===== src/rtl/mcs6530_bus_master.sv =====
// ----------------------------------------------------------------------------
// mcs6530_bus_master
// Bus-cycle sequencer for the mcs6530 core. Queued commands (READ, WRITE,
// IDLE, WAIT_IRQ) become 6502-style bus cycles on a free-running PHI2. A new
// cycle starts on the edge where PHI2 falls. Read data is sampled on the
// last clk of PHI2 high and returned on a one-clk response strobe.
//
// Optional feature macro: MCS6530_BUS_WAIT_IRQ_EN
//   defined   : WAIT_IRQ repeats idle cycles until irq_n is seen low or
//               WAIT_TIMEOUT cycles elapse, then issues a response.
//   undefined : WAIT_IRQ is a plain one-cycle IDLE; rsp_timeout is tied 0.
// ----------------------------------------------------------------------------
module mcs6530_bus_master #(
  parameter int HALF_CLKS    = 4,
  parameter int FIFO_DEPTH   = 4,
  parameter int WAIT_TIMEOUT = 1024
) (
  input  logic       clk,
  input  logic       rst,
  input  logic       cmd_valid,
  output logic       cmd_ready,
  input  logic [1:0] cmd_op,
  input  logic [9:0] cmd_addr,
  input  logic       cmd_rs0,
  input  logic       cmd_cs1,
  input  logic [7:0] cmd_data,
  output logic       rsp_valid,
  output logic [7:0] rsp_data,
  output logic       rsp_timeout,
  output logic       busy,
  output logic       phi2,
  output logic       r_w,
  output logic [9:0] addr,
  output logic       rs0,
  output logic       cs1,
  output logic [7:0] data_i,
  input  logic [7:0] data_o,
  input  logic       oe,
  input  logic       irq_n
);

  localparam int            CW        = (HALF_CLKS > 1) ? $clog2(HALF_CLKS) : 1;
  localparam logic [CW-1:0] CNT_LAST  = CW'(HALF_CLKS - 1);
  localparam int            PW        = $clog2(FIFO_DEPTH);
  localparam int            NW        = PW + 1;
  localparam logic [NW-1:0] FIFO_FULL = NW'(FIFO_DEPTH);

  typedef enum logic [1:0] {
    OP_READ  = 2'b00,
    OP_WRITE = 2'b01,
    OP_IDLE  = 2'b10,
    OP_WAIT  = 2'b11
  } op_e;

  typedef struct packed {
    op_e        op;
    logic [9:0] addr;
    logic       rs0;
    logic       cs1;
    logic [7:0] data;
  } cmd_t;

  typedef enum logic {
    PHI_LO = 1'b0,
    PHI_HI = 1'b1
  } phase_e;

  // --------------------------------------------------------------------------
  // PHI2 phase sequencer
  // --------------------------------------------------------------------------
  phase_e        state_q, state_d;
  logic [CW-1:0] cnt_q, cnt_d;
  logic          cyc_end;

  // Phase state register.
  // NOTE: sequential state uses non-blocking assignments so every flop samples
  // pre-edge values regardless of block evaluation order.
  always_ff @(posedge clk) begin
    if (rst) begin
      state_q <= PHI_LO;
      cnt_q   <= '0;
    end else begin
      state_q <= state_d;
      cnt_q   <= cnt_d;
    end
  end

  // Next phase: count HALF_CLKS clks per phase, then flip.
  // NOTE: every output of a combinational block gets a default first so no
  // path leaves it unassigned and no latch is inferred.
  always_comb begin
    state_d = state_q;
    cnt_d   = cnt_q + CW'(1);
    if (cnt_q == CNT_LAST) begin
      cnt_d   = '0;
      state_d = (state_q == PHI_LO) ? PHI_HI : PHI_LO;
    end
  end

  // Phase outputs: PHI2 level and the last-clk-of-bus-cycle marker.
  always_comb begin
    phi2    = (state_q == PHI_HI);
    cyc_end = (state_q == PHI_HI) && (cnt_q == CNT_LAST);
  end

  // --------------------------------------------------------------------------
  // Command FIFO
  // --------------------------------------------------------------------------
  cmd_t          fifo_mem [FIFO_DEPTH];
  logic [PW-1:0] wr_ptr, rd_ptr;
  logic [NW-1:0] fifo_cnt;
  logic          fifo_empty;
  logic          push, pop, pop_slot;
  cmd_t          head, incoming;

  assign incoming   = {cmd_op, cmd_addr, cmd_rs0, cmd_cs1, cmd_data};
  assign cmd_ready  = (fifo_cnt != FIFO_FULL);
  assign fifo_empty = (fifo_cnt == '0);
  assign push       = cmd_valid && cmd_ready;
  assign pop        = pop_slot && !fifo_empty;
  assign head       = fifo_mem[rd_ptr];

  // FIFO storage write.
  // NOTE: the storage array has no reset; only pointers and count are reset,
  // which flushes it and lets the array map onto plain RAM/regfile cells.
  always_ff @(posedge clk) begin
    if (push) begin
      fifo_mem[wr_ptr] <= incoming;
    end
  end

  // FIFO pointers and occupancy; simultaneous push and pop leave count unchanged.
  always_ff @(posedge clk) begin
    if (rst) begin
      wr_ptr   <= '0;
      rd_ptr   <= '0;
      fifo_cnt <= '0;
    end else begin
      if (push) wr_ptr <= wr_ptr + PW'(1);
      if (pop)  rd_ptr <= rd_ptr + PW'(1);
      case ({push, pop})
        2'b10:   fifo_cnt <= fifo_cnt + NW'(1);
        2'b01:   fifo_cnt <= fifo_cnt - NW'(1);
        default: fifo_cnt <= fifo_cnt;
      endcase
    end
  end

  // --------------------------------------------------------------------------
  // Current bus cycle and responses
  // --------------------------------------------------------------------------
  logic cur_valid;
  op_e  cur_op;
  logic read_fire;
  logic wait_hold;
  logic wait_fire;
  logic wait_busy;

  assign read_fire = cyc_end && cur_valid && (cur_op == OP_READ);

`ifdef MCS6530_BUS_WAIT_IRQ_EN
  localparam int            TW        = $clog2(WAIT_TIMEOUT + 1);
  localparam logic [TW-1:0] WAIT_LAST = TW'(WAIT_TIMEOUT - 1);

  logic [TW-1:0] wait_cnt;
  logic          wait_cycle;

  assign wait_cycle = cyc_end && cur_valid && (cur_op == OP_WAIT);
  assign wait_hold  = wait_cycle && irq_n && (wait_cnt != WAIT_LAST);
  assign wait_fire  = wait_cycle && !wait_hold;
  assign wait_busy  = cur_valid && (cur_op == OP_WAIT);

  // Count completed wait cycles; cleared when the wait resolves.
  always_ff @(posedge clk) begin
    if (rst) begin
      wait_cnt <= '0;
    end else if (wait_hold) begin
      wait_cnt <= wait_cnt + TW'(1);
    end else if (wait_fire) begin
      wait_cnt <= '0;
    end
  end

  // Timeout flag of the most recent response (reads always report 0).
  always_ff @(posedge clk) begin
    if (rst) begin
      rsp_timeout <= 1'b0;
    end else if (read_fire) begin
      rsp_timeout <= 1'b0;
    end else if (wait_fire) begin
      rsp_timeout <= irq_n;
    end
  end
`else
  logic unused_irq_n;

  assign wait_hold    = 1'b0;
  assign wait_fire    = 1'b0;
  assign wait_busy    = 1'b0;
  assign rsp_timeout  = 1'b0;
  assign unused_irq_n = irq_n;
`endif

  // A cycle end that is not extending a pending wait is a command slot.
  assign pop_slot = cyc_end && !wait_hold;
  assign busy     = !fifo_empty || wait_busy ||
                    (cur_valid && ((cur_op == OP_READ) || (cur_op == OP_WRITE)));

  // Response strobe and data, produced on the edge that ends the bus cycle.
  always_ff @(posedge clk) begin
    if (rst) begin
      rsp_valid <= 1'b0;
      rsp_data  <= 8'h00;
    end else begin
      rsp_valid <= read_fire || wait_fire;
      if (read_fire) begin
        rsp_data <= oe ? data_o : 8'hFF;
      end else if (wait_fire) begin
        rsp_data <= 8'h00;
      end
    end
  end

  // Bus outputs: load the FIFO head (or an idle cycle) when PHI2 falls.
  always_ff @(posedge clk) begin
    if (rst) begin
      cur_valid <= 1'b0;
      cur_op    <= OP_IDLE;
      r_w       <= 1'b1;
      addr      <= 10'h000;
      rs0       <= 1'b0;
      cs1       <= 1'b0;
      data_i    <= 8'h00;
    end else if (pop_slot) begin
      if (!fifo_empty) begin
        cur_valid <= 1'b1;
        cur_op    <= head.op;
        addr      <= head.addr;
        r_w       <= (head.op != OP_WRITE);
        rs0       <= ((head.op == OP_READ) || (head.op == OP_WRITE)) ? head.rs0 : 1'b0;
        cs1       <= ((head.op == OP_READ) || (head.op == OP_WRITE)) ? head.cs1 : 1'b0;
        data_i    <= (head.op == OP_WRITE) ? head.data : 8'h00;
      end else begin
        cur_valid <= 1'b0;
        cur_op    <= OP_IDLE;
        r_w       <= 1'b1;
        rs0       <= 1'b0;
        cs1       <= 1'b0;
        data_i    <= 8'h00;
      end
    end
  end

endmodule

===== config.mk =====
export PLATFORM = asap7
export DESIGN_NAME = mcs6530_bus_master
export DESIGN_NICKNAME = d
export VERILOG_FILES = /design/src/rtl/mcs6530_bus_master.sv
export SDC_FILE = /design/constraint.sdc
export NUM_CORES = 1
export LEC_CHECK = 0
export ABC_CLOCK_PERIOD_IN_PS = 540
export BUFFER_PORTS_ARGS = -buffer_cell BUFx4_ASAP7_75t_R
export CORE_MARGIN = 1
export CORE_UTILIZATION = 25
export CORNER = BC
export DETAILED_ROUTE_END_ITERATION = 6
export PLACE_DENSITY_LB_ADDON = 0.3
export SYNTH_ARGS = -nofsm -noshare
export SYNTH_HDL_FRONTEND = slang
export SYNTH_SLANG_ARGS = --single-unit

===== constraint.sdc =====
# times in ps, capacitances in fF
create_clock -name clk -period 540 [get_ports clk]
set_clock_uncertainty 20 [all_clocks]
set_input_delay 27 -clock clk [delete_from_list [all_inputs] [get_ports clk]]
set_output_delay 27 -clock clk [all_outputs]
set_load 10 [all_outputs]

# --- Yosys cells after proc, flatten, opt, wreduce, memory -nomap -nowiden ---
# Memories as Yosys holds them, arrays and structs flattened. A register that Yosys moved wholly into a read port is not among the register bits.
# Cells that the tools add are included.
word_totals:
  reg_bits: 43
  ram_bits: 88
  inputBits: 35
  output_inout_bits: 34
  memories: 1
classes:
  n_addsub: 5
  n_eq_ne: 7
  muxes: 17
  bitwise_logic: 1
  reduce_logical: 16
mem_list:
  columns: ["name", "depth", "word_bits", "rd", "rd_clocked_by_memory_dff", "write_ports", "line", "rtl"]
  rows:
  - ["fifo_mem", 4, 22, 1, 1, 1, "109", "cmd_t fifo_mem [FIFO_DEPTH];"]
ops:
  columns: ["operator", "count"]
  rows:
  - ["two-way mux 8 bit", 4]
  - ["two-way mux 1 bit", 9]
  - ["adder 2 x 1 -> 2 bit, second input constant", 3]
  - ["== test 2 x 1 -> 1 bit, second input constant", 3]
  - ["logical AND 1 bit", 6]
  - ["two-way mux 2 bit", 3]
  - ["one-hot mux 3 bit (2 select lines)", 1]
  - ["== test 2 bit, second input constant", 2]
  - ["zero test 2 bit", 2]
  - ["adder 3 x 1 -> 3 bit, second input constant", 1]
  - ["zero test 3 bit", 1]
  - ["logical OR 1 bit", 3]
  - ["!= test 3 bit, second input constant", 1]
  - ["subtractor 3 x 1 -> 3 bit, second input constant", 1]
  - ["!= test 2 x 1 -> 1 bit, second input constant", 1]
  - ["AND reduction 2 bit", 1]
  - ["nonzero test 2 bit", 1]
  - ["OR reduction 2 bit", 1]
  - ["zero test 1 bit", 1]
  - ["NOT 1 bit", 1]

# --- Depth between registers and ports, before layout ---
# Gate-level depths: netlist (run 1).
depth:
  depth_word: 5
  ltp_mapped: 7

# --- Worst setup path after synthesis (run 1) ---
# No wires, ideal clock.
synth_path:
  kind: "flip-flop to flip-flop"
  from: "register cnt_q[0]"
  to: "register rsp_data[7]"
  setup_ps: 10.2
  t_arrival_ps: 163.5
  required_time_ps: 509.8
  path_slack_ps: 346.3
  path_stages_with_launch: 5
  path_cell_list: "DFFHQNx1 -> OR3x1 -> OR4x2 -> OR3x1 -> OA211x2"
synth_via:
  elab_chain_len: 4
synth_rtl:
  columns: ["element", "line", "rtl"]
  rows:
  - ["from (decl)", "72", "logic [CW-1:0] cnt_q, cnt_d;"]
  - ["from (signal assigned)", "84", "cnt_q <= cnt_d;"]
  - ["== test 2 bit", "103", "cyc_end = (state_q == PHI_HI) && (cnt_q == CNT_LAST);"]
  - ["logical AND 1 bit", "103", null]
  - ["logical AND 1 bit (2 in a row)", "159", "assign read_fire = cyc_end && cur_valid && (cur_op == OP_READ);"]
  - ["to (signal assigned)", "217", "rsp_data <= oe ? data_o : 8'hFF;"]
  - ["to (decl)", "28", "output logic [7:0] rsp_data,"]
# Every way passes these cells.
# A chain may end at the register's enable or synchronous reset.

# --- Final worst setup path (run 1) ---
layout_path:
  from: "register fifo_cnt[1]"
  to: "register wr_ptr[1]"
layout_via:
  elab_chain_len: 2
layout_rtl:
  columns: ["element", "line", "rtl"]
  rows:
  - ["from (decl)", "111", "logic [NW-1:0] fifo_cnt;"]
  - ["from (signal assigned)", "142", "2'b10: fifo_cnt <= fifo_cnt + NW'(1);"]
  - ["from (signal assigned)", "143", "2'b01: fifo_cnt <= fifo_cnt - NW'(1);"]
  - ["from (signal assigned)", "144", "default: fifo_cnt <= fifo_cnt;"]
  - ["!= test 3 bit", "117", "assign cmd_ready = (fifo_cnt != FIFO_FULL);"]
  - ["logical AND 1 bit", "119", "assign push = cmd_valid && cmd_ready;"]
  - ["to (signal assigned)", "139", "if (push) wr_ptr <= wr_ptr + PW'(1);"]
  - ["to (decl)", "110", "logic [PW-1:0] wr_ptr, rd_ptr;"]
# Every way passes these cells.

==> results of run 1 <==
## per-stage QoR
stage / hold slack (ps) / power (W) / cells / cell area (sq um)
finish: 1.37 / 0.00118 / 1004 / 109
global route: 0.0229 / 0.00121 / 1004 / 109
CTS: 0.134 / 0.00119 / 1004 / 109
detailed placement: 15.8 / 0.000703 / 873 / 95.0
global placement: 15.6 / 0.000702 / 873 / 95.0
floorplan: 14.5 / 0.000681 / 722 / 89.0
## state kept, by name, indices dropped and copies added (netlist names), named ones only
signal / flops
addr: 10
cnt_q: 2
cs1: 1
cur_op: 2
cur_valid: 1
data_i: 8
fifo_cnt: 3
fifo_mem: 88
phi2: 1
r_w: 1
rd_ptr: 2
rs0: 1
rsp_data: 8
rsp_valid: 1
wr_ptr: 2
## where the power goes
group	total (W)	switching (W)	internal, W
sequential	0.000511	0.0000314	0.000480
combinational	0.000196	0.0000905	0.000105
clock	0.000473	0.000183	0.000289
## synthesized netlist by cell type, drive strengths merged, types with 5 or more instances
cell type,number,share of area (%)
DFFHQN,133,44
OA211,63,8.3
OA31,8,2.0
AND3,106,10
OR3,24,2.4
AO21,100,10
NAND2,60,6.1
BUF,56,5.6
AND2,6,0.59
OA21,8,0.92
NOR2,6,0.59
OAI21,5,0.66
INV,131,6.4
## layout make-up
cell class	instances	area (sq um)	share of cell area, %
multi-input cells	401	39.4	36.1
flip-flops and latches	133	38.8	35.5
repair buffers	169	14.3	13.1
inverters	131	5.73	5.25
clock buffers	21	5.12	4.69
well taps	138	4.02	3.69
clock inverters	10	1.76	1.62
tie cells	1	0.0437	0.0401
## worst min-delay path by stage
stage                      startpoint         endpoint
after floorplan                   cs1              cs1
after global placement            cs1              cs1
after detailed placement          cs1              cs1
after CTS                 cmd_data[4]   fifo_mem[0][4]
after global routing      cmd_addr[9]  fifo_mem[0][19]
final                     cmd_addr[2]  fifo_mem[3][12]
## worst max-delay path: stages, from the launching register on
cell      delay (ps)
DFFHQNx1          67
NAND2x2           14
OA211x2           70
NAND2x1          102
AND3x1            32
## metal layers
layer	vias to the layer above	GRT usage, %	part of all wire (%)
M1	2655	-	-
M2	3412	13.1	43
M3	251	11.3	48
M4	44	1.35	6.4
M5	0	1.32	2.3
M6	0	0	0
M7	-	0	0
## cells by family (layout without fill, tap and decap cells)
| group | after synthesis | count (layout) | share of synthesized area, % |
|---|---|---|---|
| AND/OR/NAND/NOR | 209 | 209 | 21.1 |
| AO/OA/AOI/OAI | 190 | 190 | 22.8 |
| buffers and inverters | 187 | 331 | 12.1 |
| flip-flops | 133 | 133 | 43.6 |
| XOR/XNOR | 2 | 2 | 0.360 |
| other | 1 | 1 | 0.0491 |
## repair_timing
item                      CTS  global route
hold buffers              100             0
resized for setup           0             0
hold endpoints to repair  105             0
==> flow_summary.json, run 1 <==
{
  "cts_setup_buffers": 0,
  "vdd_drop_max_uv": 2600,
  "layout.nets": 889,
  "die_y_um": 20.9,
  "drt_wl_total_um": 1980,
  "cts_num_sinks": 133,
  "crit_fanout": 47,
  "worstHoldPathCells": 5,
  "fin_crit_ps": 324,
  "grt_max_degree": 64,
  "dp_slack_ps": 216,
  "fin_crit_sh_pct": 60.0,
  "num_rows": 69,
  "synth_ff_type": "DFFHQNx1",
  "worstReg2RegEnd": "wr_ptr[1]",
  "power.density_nw_per_um2": 10800,
  "ys_types": 31,
  "cts_tree": "done",
  "grt_util_all_layers_pct": 5.58,
  "setup_violations": 0,
  "tightest_slew_ps": 216,
  "dpl.hpwl_um": 1180,
  "seq_area_frac_synth_pct": 43.6,
  "final_common_cell": "DFFHQNx1",
  "cts_buffers": 17,
  "min_path_type": "in -> reg",
  "fmax_mhz": 3090,
  "grt_pass1_vias": 6005,
  "crit_required_ps": 572,
  "clkLatencyLatePin_ps": 63,
  "core_area_sq_um": 350,
  "grt_overflow": 0,
  "drv_cap": 0,
  "clockBufferDepth": 2,
  "postSynthCellCount": 722,
  "crit_type": "reg -> reg",
  "gp_congestion": 0.522,
  "firstDrtPassIters": 4,
  "ctsRootBufferMaster": "BUFx4",
  "diodes": 0,
  "yosysWarnings": 1,
  "rr_worst_depth": 4,
  "routedWlPerCell_um": 1.97,
  "final.setup.tns_ps": 0,
  "critPathLaunch": "fifo_cnt[1]",
  "io_pins": 69,
  "status": "finished, final reports clean",
  "m3_length_um": 945,
  "synth_seq_cells": 133,
  "worstSetupEndpoint": "wr_ptr[1]",
  "synthArstFlopShare_pct": 0,
  "clk_pin_slew_ps": 13,
  "max_slew_margin_pct": 32.6,
  "wl_m2_um": 860,
  "drv_slew": 0,
  "final_util_pct": 31.2,
  "n_fill_cell": 1629,
  "io_buffers": 66,
  "avgSynthCellArea_sq_um": 0.123,
  "leakage_nw": 69.0,
  "grt_pass1_wl_um": 3090,
  "vias": 6362,
  "drive_gt1_share_pct": 35.3,
  "syn_area_sq_um": 89.0,
  "rsz0062_at_grt": "no",
  "cp.arrival_ps": 355,
  "drtAntennaViolNets": 0,
  "dieWidth_um": 20.9,
  "synthToLayoutAreaGrowth_pct": 22.7,
  "fin_ws_ps": 216,
  "die_area_sq_um": 435,
  "wl_m4_um": 127,
  "start_util_pct": 25.4,
  "startpoint_type": "register",
  "mostFrequentLayoutCells": "132 x DFFHQNx1, 131 x INVx1, 105 x AND3x1",
  "end_kind": "register",
  "synth_nets": 757,
  "hold_viol_final": 0,
  "initialDrtViolationCount": 181,
  "r2r_start": "fifo_cnt[1]",
  "viasPerCell": 6.34,
  "htree_levels": 4,
  "drc": 0,
  "regToRegSetupSlack_ps": 216
}
Power figures use the tool's default switching activity.
==> run 2: changes to the inputs <==
--- a/config.mk
+++ b/config.mk
@@ -5,7 +5,7 @@
 export SDC_FILE = /design/constraint.sdc
 export NUM_CORES = 1
 export LEC_CHECK = 0
-export ABC_CLOCK_PERIOD_IN_PS = 540
+export ABC_CLOCK_PERIOD_IN_PS = 290
 export BUFFER_PORTS_ARGS = -buffer_cell BUFx4_ASAP7_75t_R
 export CORE_MARGIN = 1
 export CORE_UTILIZATION = 25
==> constraint.sdc (replaced) <==
# times in ps, capacitances in fF
create_clock -name clk -period 290 [get_ports clk]
set_clock_uncertainty 20 [all_clocks]
set_input_delay 14.5 -clock clk [delete_from_list [all_inputs] [get_ports clk]]
set_output_delay 14.5 -clock clk [all_outputs]
set_load 10 [all_outputs]
==> run 2 against run 1 <==
Sequential power is 86% higher. Global-route usage is 0.24 points higher. Cell area is 5.9% higher. Highest routed layer unchanged.
==> flow_summary.json, run 2 (synthesis results as in run 1) <==
{
  "initialDrtViolationCount": 157,
  "drt_wl_total_um": 2070,
  "grt_util_all_layers_pct": 5.81,
  "end_kind": "register",
  "dpl.hpwl_um": 1260,
  "leakage_nw": 75.3,
  "status": "finished, final reports clean",
  "num_rows": 69,
  "io_pins": 69,
  "seq_area_sq_um": 38.8,
  "cp.arrival_ps": 294,
  "crit_type": "reg -> reg",
  "drive_gt1_share_pct": 41.1,
  "vias": 6734,
  "htree_levels": 4,
  "regToRegSetupSlack_ps": 30,
  "min_path_type": "in -> reg",
  "cts_buffers": 17,
  "power.density_nw_per_um2": 20100,
  "cts_resized": 0,
  "worstSetupEndpoint": "fifo_mem[0][17]",
  "gp_congestion": 0.525,
  "drv_cap": 0,
  "crit_required_ps": 324,
  "die_area_sq_um": 435,
  "grt_pass1_vias": 6183,
  "max_slew_margin_pct": 68.9,
  "crit_fanout": 17,
  "power_w": 0.00232,
  "grt_max_degree": 47,
  "firstDrtPassIters": 3,
  "hp-start": "data_o[2]",
  "rr_worst_depth": 7,
  "regMostFlops": "fifo_mem",
  "rsz0062_at_grt": "no",
  "drtAntennaViolNets": 0,
  "clkLatencyLatePin_ps": 64,
  "cts_num_sinks": 133,
  "cts_tree": "done",
  "startpoint_type": "register",
  "hold_viol_final": 0,
  "vdd_drop_max_uv": 5440,
  "fin_area_sq_um": 116,
  "grt_overflow": 0,
  "fin_crit_sh_pct": 89.6,
  "largest_reg_flops": 88,
  "tightest_slew_ps": 99.5,
  "final.setup.tns_ps": 0,
  "routedWlPerCell_um": 1.90,
  "worstHoldPathCells": 6,
  "fmax_mhz": 3850,
  "diodes": 0,
  "hold_ws_ps": 5.70,
  "synthToLayoutAreaGrowth_pct": 29.9,
  "drv_slew": 0,
  "core_area_sq_um": 350,
  "layout.nets": 972,
  "drc": 0,
  "io_buffers": 66,
  "multi_input_area_sq_um": 39.4,
  "dpl-instance-area_sq_um": 96.5,
  "mostFrequentLayoutCells": "167 x BUFx2, 132 x DFFHQNx1, 131 x INVx1",
  "viasPerCell": 6.19,
  "dieWidth_um": 20.9,
  "r2r_start": "fifo_cnt[1]",
  "worstReg2RegEnd": "fifo_mem[0][17]",
  "start_util_pct": 25.4,
  "cts_setup_buffers": 0,
  "top_regs": "fifo_mem x88, addr x10",
  "ctsRootBufferMaster": "BUFx4",
  "final_common_cell": "BUFx2",
  "die_y_um": 20.9,
  "fin_crit_ps": 260,
  "n_fill_cell": 1713,
  "clockBufferDepth": 2,
  "clk_pin_slew_ps": 12,
  "critPathLaunch": "fifo_cnt[1]",
  "grt_pass1_wl_um": 3180,
  "setup_violations": 0
}
-- run 2: changes by cell type in the layout (fill, tap and decap cells not counted) --
cell and change:
INVx6 -3, BUFx3 +14, INVx5 -3, BUFx4f +3, INVx3 +3, CKINVDCx6p67 -1
BUFx6f +2, BUFx24 +1, CKINVDCx5p33 -2, BUFx2 +67, BUFx12 +3
-- run 2: layout make-up --
class | instances | share of cell area (%)
tie | 1 | 0.0378
inverter | 131 | 4.95
timing repair buffer | 252 | 17.9
clock buffer | 28 | 5.71
multi-input combinational | 401 | 34.1
clock inverter | 4 | 0.290
sequential | 133 | 33.5
tap | 138 | 3.48
-- run 2: through the flow --
| stage | worst slack, ps | instances | util, % |
|---|---|---|---|
| finish | 30.3 | 1088 | 33.0 |
| global route | 22.6 | 1088 | 33.0 |
| CTS | 32.3 | 1085 | 33.0 |
| detailed placement | 43.9 | 889 | 27.6 |
| global placement | 44.6 | 889 | 27.6 |
| floorplan | 96.3 | 722 | - |
-- run 2: worst min path at each step --
stage	end	slack, ps
5_1_grt	rsp_data[2]	3
2_1_floorplan	fifo_mem[0][0]	6
4_1_cts	fifo_mem[2][4]	0.04
3_5_place_dp	fifo_cnt[1]	12
6_report	rsp_data[2]	6
3_3_place_gp	fifo_cnt[1]	12
-- run 2: power breakdown --
part	internal (W)	leakage [nW]	switching, W	total (W)
clock network	0.000657	6.68	0.000308	0.000965
logic	0.000225	47.3	0.000180	0.000404
registers	0.000895	21.3	0.0000582	0.000953
-- run 2: worst max-delay path, cell delays in order (launching register included) --
cell and delay, ps:
DFFHQNx1 64, NAND2x2 21, OA211x2 45, BUFx3 33, AND3x1 21, BUFx2 13, AO21x1 10, BUFx2 13
-- run 2: what timing repair did --
item	CTS	global route
hold buffers	164	3
endpoints found under the setup margin	0	0
hold endpoints to repair	105	9
-- run 2: layer usage --
layer | global-route usage, % | wire (um) | vias up | part of all wire [%]
M5 | 1.54 | 50 | 0 | 2.4
M4 | 1.63 | 134 | 51 | 6.5
M2 | 13.7 | 917 | 3598 | 44
M1 | - | - | 2822 | -
M6 | 0 | 0 | 0 | 0
M3 | 11.5 | 967 | 263 | 47
M7 | 0 | 0 | - | 0
==> run 3: changes to the inputs <==
--- a/config.mk
+++ b/config.mk
@@ -12,6 +12,7 @@
 export CORNER = BC
 export DETAILED_ROUTE_END_ITERATION = 6
 export PLACE_DENSITY_LB_ADDON = 0.3
+export REMOVE_ABC_BUFFERS = 1
 export SYNTH_ARGS = -nofsm -noshare
 export SYNTH_HDL_FRONTEND = slang
 export SYNTH_SLANG_ARGS = --single-unit
==> run 3 against run 2 <==
Routed wire length shrank 1.1%. Clock-buffer cell count decreased by 3. Largest power group is now sequential cells. Sequential power barely moved. Combinational power hardly changed. Largest cell class unchanged. Sequential share of layout area increased by 0.20 points. Core utilization down 0.19 points. Cell area decreased by 0.58%. First-iteration DRC count up 12%.
==> flow_summary.json, run 3 (synthesis results as in run 1) <==
{
  "status": "finished, final reports clean",
  "grt.m2_usage_pct": 14.4,
  "worstHoldPathCells": 6,
  "grt_util_all_layers_pct": 5.79,
  "crit_slowest_cell": "DFFHQNx1",
  "grt_max_degree": 47,
  "io_pins": 69,
  "drc": 0,
  "die_y_um": 20.9,
  "regToRegSetupSlack_ps": 35,
  "dp_cells": 887,
  "startpoint_type": "register",
  "worstReg2RegEnd": "fifo_mem[1][18]",
  "grt_busiest_layer": "M2",
  "firstDrtPassIters": 4,
  "comb_power_share_pct": 17.7,
  "viasPerCell": 6.34,
  "dpl.hpwl_um": 1210,
  "largest_reg_flops": 88,
  "intPower_w": 0.00171,
  "routedWlPerCell_um": 1.89,
  "fmax_mhz": 3930,
  "setup_violations": 0,
  "power.density_nw_per_um2": 19700,
  "r2r_start": "fifo_cnt[0]",
  "cp.arrival_ps": 288,
  "dieWidth_um": 20.9,
  "mostFrequentLayoutCells": "161 x BUFx2, 132 x DFFHQNx1, 131 x INVx1",
  "drive_gt1_share_pct": 40.6,
  "synthToLayoutAreaGrowth_pct": 29.2,
  "grt_overflow": 0,
  "crit_type": "reg -> reg",
  "fin_crit_sh_pct": 87.8,
  "core_area_sq_um": 350,
  "critPathMaxStageDelay_ps": 64,
  "grtUsagem4_pct": 1.78,
  "htree_levels": 4,
  "regMostFlops": "fifo_mem",
  "hold_viol_final": 0,
  "instances_no_fill": 1080,
  "max_slew_margin_pct": 68.7,
  "vdd_drop_max_uv": 5620,
  "seq_power_share_pct": 42.0,
  "die_area_sq_um": 435,
  "diodes": 0,
  "clockBufferDepth": 2,
  "crit_required_ps": 324,
  "cts_tree": "done",
  "grt_pass1_vias": 6243,
  "m3_usage_pct": 10.9,
  "cts_num_sinks": 133,
  "rsz0062_at_grt": "no",
  "ctsRootBufferMaster": "BUFx4",
  "tightest_slew_ps": 100,
  "min_to": "fifo_mem[0][15]",
  "hold_ws_ps": 0.854,
  "drt_wl_total_um": 2050,
  "fin_crit_ps": 255,
  "n_fill_cell": 1728,
  "top_regs": "fifo_mem x88, addr x10",
  "crit_fanout": 14,
  "hp-start": "cmd_addr[5]",
  "grt_pass1_wl_um": 3190,
  "fin_area_sq_um": 115,
  "rr_worst_depth": 6,
  "initialDrtViolationCount": 176,
  "io_buffers": 66,
  "end_kind": "register",
  "clk_pin_slew_ps": 12,
  "gp_congestion": 0.528,
  "drtAntennaViolNets": 0,
  "power_switching_w": 0.000562,
  "min_path_type": "in -> reg",
  "leakage_nw": 74.7,
  "start_util_pct": 25.4,
  "drv_cap": 0,
  "clock_power_share_pct": 40.3,
  "drv_slew": 0,
  "final_util_pct": 32.8,
  "dpl-instance-area_sq_um": 96.5,
  "final_common_cell": "BUFx2",
  "cts_setup_buffers": 0,
  "path_cells": "NAND2x2 > OA211x2 > NAND2x1 > BUFx6f > AO21x1 > BUFx2",
  "cts_resized": 0,
  "num_rows": 69,
  "final.setup.tns_ps": 0,
  "layout.nets": 964,
  "cts_buffers": 17,
  "vias": 6845,
  "clkLatencyLatePin_ps": 63,
  "sw_frac_of_total_pct": 24.8
}
==> run 3: changes by cell type in the layout (fill, tap and decap cells not counted), sizes merged <==
cell,previous run,this run
BUF,280,269
INV,135,137
CKINVDC,0,1
==> run 3: layout make-up <==
class / count / area (sq um) / share of cell area [%]
Clock buffer: 25 / 5.82 / 5.06
Clock inverter: 7 / 0.948 / 0.824
Inverter: 131 / 5.73 / 4.98
Multi-Input combinational cell: 401 / 39.4 / 34.3
Sequential cell: 133 / 38.8 / 33.7
Tap cell: 138 / 4.02 / 3.50
Tie cell: 1 / 0.0437 / 0.0380
Timing Repair Buffer: 244 / 20.2 / 17.6
==> run 3: timing repair <==
action | in CTS | in global routing
hold buffers | 160 | 1
endpoints found under the hold margin | 109 | 2
setup endpoints to repair | 0 | 0
==> run 3: worst max-delay path, delay by kind of cell (launching register included) <==
| family | cells | cell delay, ps |
|---|---|---|
| AOI/OAI and AO/OA | 2 | 57 |
| and+or+nand+nor | 2 | 57 |
| DFF | 1 | 64 |
| buffers and inverters | 2 | 40 |
==> run 3: how the worst max path moves through the flow <==
stage / depth (start not counted) / slack [ps] / from / to
after floorplan: 3 / -132 / wr_ptr[1] / wr_ptr[1]
final: 6 / 35 / fifo_cnt[0] / fifo_mem[1][18]
after detailed placement: 5 / 42 / fifo_cnt[0] / fifo_mem[1][0]
after CTS: 6 / 34 / fifo_cnt[0] / fifo_mem[1][18]
after global placement: 5 / 43 / fifo_cnt[0] / fifo_mem[1][0]
after global routing: 6 / 26 / fifo_cnt[0] / fifo_mem[1][18]
==> run 3: per-layer routing <==
metal,wire (um),up-vias
M3,931,312
M7,0,-
M1,-,2806
M5,33,0
M2,916,3681
M6,0,0
M4,164,46
==> run 3: power groups by stage <==
stage	Sequential (W)	Combinational (W)	Clock (W)
2_1_floorplan	0.000974	0.000278	0
3_3_place_gp	0.000975	0.000335	0
3_5_place_dp	0.000975	0.000337	0
4_1_cts	0.000954	0.000401	0.000922
5_1_grt	0.000958	0.000424	0.000943
6_report	0.000953	0.000402	0.000915
==> run 3: stage by stage <==
stage / power (W) / worst slack (ps)
after floorplan: 0.00125 / -132
after global placement: 0.00131 / 43.0
after detailed placement: 0.00131 / 42.1
after CTS: 0.00228 / 34.2
after global routing: 0.00233 / 25.6
final: 0.00227 / 35.3
